`config.mk`:
```
export PLATFORM = ihp-sg13g2
export DESIGN_NAME = dff_write_arbiter
export DESIGN_NICKNAME = d
export VERILOG_FILES = /design/src/rtl/dff_write_arbiter.sv
export SDC_FILE = /design/constraint.sdc
export NUM_CORES = 1
export LEC_CHECK = 0
export ABC_CLOCK_PERIOD_IN_PS = 2300
export BUFFER_PORTS_ARGS = -buffer_cell sg13g2_buf_2
export CAP_MARGIN = 30
export CORE_MARGIN = 20
export CORE_UTILIZATION = 54
export CTS_CLUSTER_SIZE = 5
export DETAILED_ROUTE_END_ITERATION = 7
export PLACE_DENSITY = 0.87
export SLEW_MARGIN = 20
export SYNTH_ARGS = -nofsm -noshare
export SYNTH_HDL_FRONTEND = slang
export SYNTH_SLANG_ARGS = --single-unit
```
`constraint.sdc`:
```
create_clock -name clk -period 2.3 [get_ports clk]
set_input_delay 0.115 -clock clk [delete_from_list [all_inputs] [get_ports clk]]
set_output_delay 0.115 -clock clk [all_outputs]
set_load 0.005 [all_outputs]
```
`src/rtl/dff_write_arbiter.sv`:
```
// Four-requester round-robin write arbiter in front of a shared WIDTH-bit register.
// Each write takes an IDLE arbitration cycle followed by a one-cycle GRANT.
module dff_write_arbiter #(
  parameter int WIDTH = 8
) (
  input  logic               clk,
  input  logic               rst_n,
  input  logic [3:0]         req,
  input  logic [4*WIDTH-1:0] wdata,
  output logic [3:0]         gnt,
  output logic [WIDTH-1:0]   q,
  output logic               q_valid,
  output logic               busy,
  output logic [7:0]         wr_count
);

  typedef enum logic {IDLE, GRANT} state_t;

  state_t           state_reg, state_next;
  logic [1:0]       ptr_reg;
  logic [1:0]       sel_reg;
  logic [1:0]       sel;
  logic [1:0]       idx;
  logic [WIDTH-1:0] q_reg;
  logic             q_valid_reg;
  logic [7:0]       wr_count_reg;
  logic             commit;
  logic [WIDTH-1:0] lane [4];

  generate
    for (genvar gi = 0; gi < 4; gi++) begin : g_lane
      assign lane[gi] = wdata[gi*WIDTH +: WIDTH];
      // Grant is visible only while the latched requester keeps asking.
      assign gnt[gi]  = busy && (sel_reg == 2'(gi)) && req[gi];
    end
  endgenerate

  // Walk the search order backwards so the entry closest to ptr wins.
  always_comb begin
    sel = ptr_reg;
    idx = ptr_reg;
    for (int k = 3; k >= 0; k--) begin
      idx = ptr_reg + 2'(k);
      if (req[idx]) sel = idx;
    end
  end

  assign commit = (state_reg == GRANT) && req[sel_reg];

  always_comb begin
    state_next = state_reg;
    case (state_reg)
      IDLE:    if (|req) state_next = GRANT;
      GRANT:   state_next = IDLE;
      default: state_next = IDLE;
    endcase
  end

  always_ff @(posedge clk) begin
    if (!rst_n) begin
      state_reg    <= IDLE;
      ptr_reg      <= 2'd0;
      sel_reg      <= 2'd0;
      q_reg        <= '0;
      q_valid_reg  <= 1'b0;
      wr_count_reg <= 8'd0;
    end else begin
      state_reg   <= state_next;
      q_valid_reg <= commit;
      if (state_reg == IDLE && |req) sel_reg <= sel;
      // An aborted grant leaves data, count and pointer untouched.
      if (commit) begin
        q_reg        <= lane[sel_reg];
        wr_count_reg <= wr_count_reg + 8'd1;
        ptr_reg      <= sel_reg + 2'd1;
      end
    end
  end

  assign busy     = (state_reg == GRANT);
  assign q        = q_reg;
  assign q_valid  = q_valid_reg;
  assign wr_count = wr_count_reg;

endmodule

```
==> flow_metrics.tcl <==
set metrics [dict create \
    outcome "finished clean" \
    cp.required_ns 2.37 \
    max_freq_mhz 722 \
    yosysWarnings 1 \
    hold_class "in2reg" \
    pre_cts_slack_ns 0.953 \
    arrival_ns 1.46 \
    netlist_area_sq_um 2480 \
    instances_no_fill 222 \
    yosys.area.top_type "dfrbpq_1" \
    antenna_cells 0 \
    wl_metal4_um 143 \
    via_per_inst 5.53 \
    drtAntennaViolNets 0 \
    synth_area_leaders "dfrbpq_1 (43%), mux4_1 (14%), a21oi_1 (5.1%), nand2b_1 (5.1%), nand2_1 (3.8%)" \
    wl_metal3_um 2000 \
    path_class "reg2reg" \
    drv_slew 0 \
    p_total_mw 0.801 \
    reg2reg_depth 6 \
    syn_area_per_cell_sq_um 18.5 \
    coreArea_sq_um 4320 \
    dieArea_sq_um 11600 \
    synth.distinct_cells 29 \
    path_clk_slew_ns 0.08 \
    drc 0 \
    yosysSeqAreaShare_pct 43.5 \
    hold_path.startpoint "rst_n" \
    grt_pass1_wl_um 8430 \
    vias 1228 \
    drv_fanout 0 \
    wl_per_cell_um 25.3 \
    initial_core_util_pct 57.4 \
    nWellTaps 0 \
    fillCellCount 209 \
    synth-main-ff-cell "dfrbpq_1" \
    num_rows 17 \
    r2r_end "q[4]" \
    setup_tns_ns 0 \
    cts_htree_levels 2 \
    hold_depth 3 \
    syn_inst 134 \
    first_global_vias 1221 \
    cts_root_buffer "buf_2" \
    wirelength_um 5610 \
    area_delta_synth_final_pct 27.1 \
    clockBufferDepth 2 \
    gp_congestion 0.573 \
    cp-start-kind "flip-flop" \
    fin_crit_sh_pct 60.2 \
    numCtsBuffers 5 \
    slew_headroom_pct 86.5 \
    num-nets-final 260 \
    ir_drop_v 0.00419 \
    powerDensity_nw_per_um2 254 \
    fin_crit_ns 1.38 \
    port_buffers 59 \
    setup_slack_ns 0.915 \
    placedCellCount 215 \
    tritoncts "done" \
    die_height_um 108 \
    drtIter0Drc 84 \
    dr.pass1.iters 4 \
    place_hpwl_um 4680 \
    grt_overflow 0 \
    rsz0062_at_grt "no" \
    antenna_found_initial 0 \
    clk_latency_ns 0.21 \
    final-setup-viol-count 0 \
    worstSetupStartpoint "sel_reg[0]" \
    cts_resized 0 \
    rrSetupSlack_ns 0.92 \
    grt_max_degree 9 \
    p_leak_nw 89.7 \
    drv_cap 0 \
    pin_count 60 \
    clock_skew_ns 0.0111 \
    cts_hold_buf 0 \
    synth.top_cell.area_share_pct 43.5 \
    clock-sinks 22 \
    worst_pin_slew_ns 0.337 \
    ys_seq_elements 22 \
    regToRegStartpoint "sel_reg[0]" \
    crit_path_max_fanout 8 \
    critPathCapture "q[4]" \
    die_w_um 108 \
    fin_hold_ws_ns 0.0961 \
    design_area_sq_um 3150 \
    drt-metal2-wl_um 3460 \
    grtUsageTotal_pct 7.01 \
    hold_viol 0 \
    drive_gt1_share_pct 28.8 \
    crit_path_end_kind "flip-flop" \
    postLayoutCoreUtil_pct 72.9 \
    post-cts-setup-buffer-count 0 \
    dpl_cell_area_sq_um 3090 \
]
[routing by layer]
layer,part of all wire [%],GRT usage (%)
Metal5,0,0
Metal4,2.6,0
Metal3,36,8.87
Metal2,62,20.7
[synthesized netlist by cell type, types with 3 or more instances]
cell type	count
nor2_1	9
or2_1	3
inv_1	4
and3_1	5
nand3_1	3
mux4_1	9
a21oi_1	14
and2_1	3
nand2_1	13
o21ai_1	3
dfrbpq_1	22
nand2b_1	14
xor2_1	6
buf_1	3
[area by class of cell]
cell class	instances	area (sq um)	area share, %
repair buffers	68	601	19.1
flip-flops and latches	22	1080	34.2
clock inverters	2	10.9	0.346
multi-input cells	99	1230	39.2
inverters	4	21.8	0.691
tie cells	22	160	5.07
clock buffers	5	45.4	1.44
[critical path, stage by stage (launching register included)]
cell and delay [ns]:
dfrbpq_1 0.25, buf_1 0.21, mux2_1 0.20, a22oi_1 0.20, buf_1 0.21, nand2_1 0.10, a21oi_1 0.07
[layout by cell type (no fill, tap or decap), drive strengths merged, types with 2 or more instances in the layout]
cell,count
o21ai,3
or3,2
a21oi,14
nand4,2
nor2b,2
nor2,9
or2,3
mux4,9
xor2,6
nand2,13
buf,73
and3,5
dfrbpq,22
nor4,2
mux2,2
a21o,2
nand3,3
nand2b,14
tiehi,22
and2,3
a221oi,2
inv,6
[cell families (layout without fill, tap and decap cells)]
family	after synthesis	after routing	share of synthesized area, %
buf+inv	12	79	6.44
mux	11	11	15.3
other cells	1	22	0.293
simple gates	59	59	21.5
flops	22	22	43.5
compound gates	22	22	8.86
xor+xnor	7	7	4.10
[where the power goes]
part | switching, mW | internal [mW] | total [mW]
Combinational | 0.0540 | 0.0686 | 0.123
Sequential | 0.00950 | 0.535 | 0.544
Clock | 0.0874 | 0.0462 | 0.134
[how the worst min path moves through the flow]
stage,end
floorplan,sel_reg[1]
global placement,q[3]
detailed placement,q[1]
CTS,ptr_reg[1]
global route,sel_reg[1]
finish,ptr_reg[1]
(Power assumes the default switching activity.)
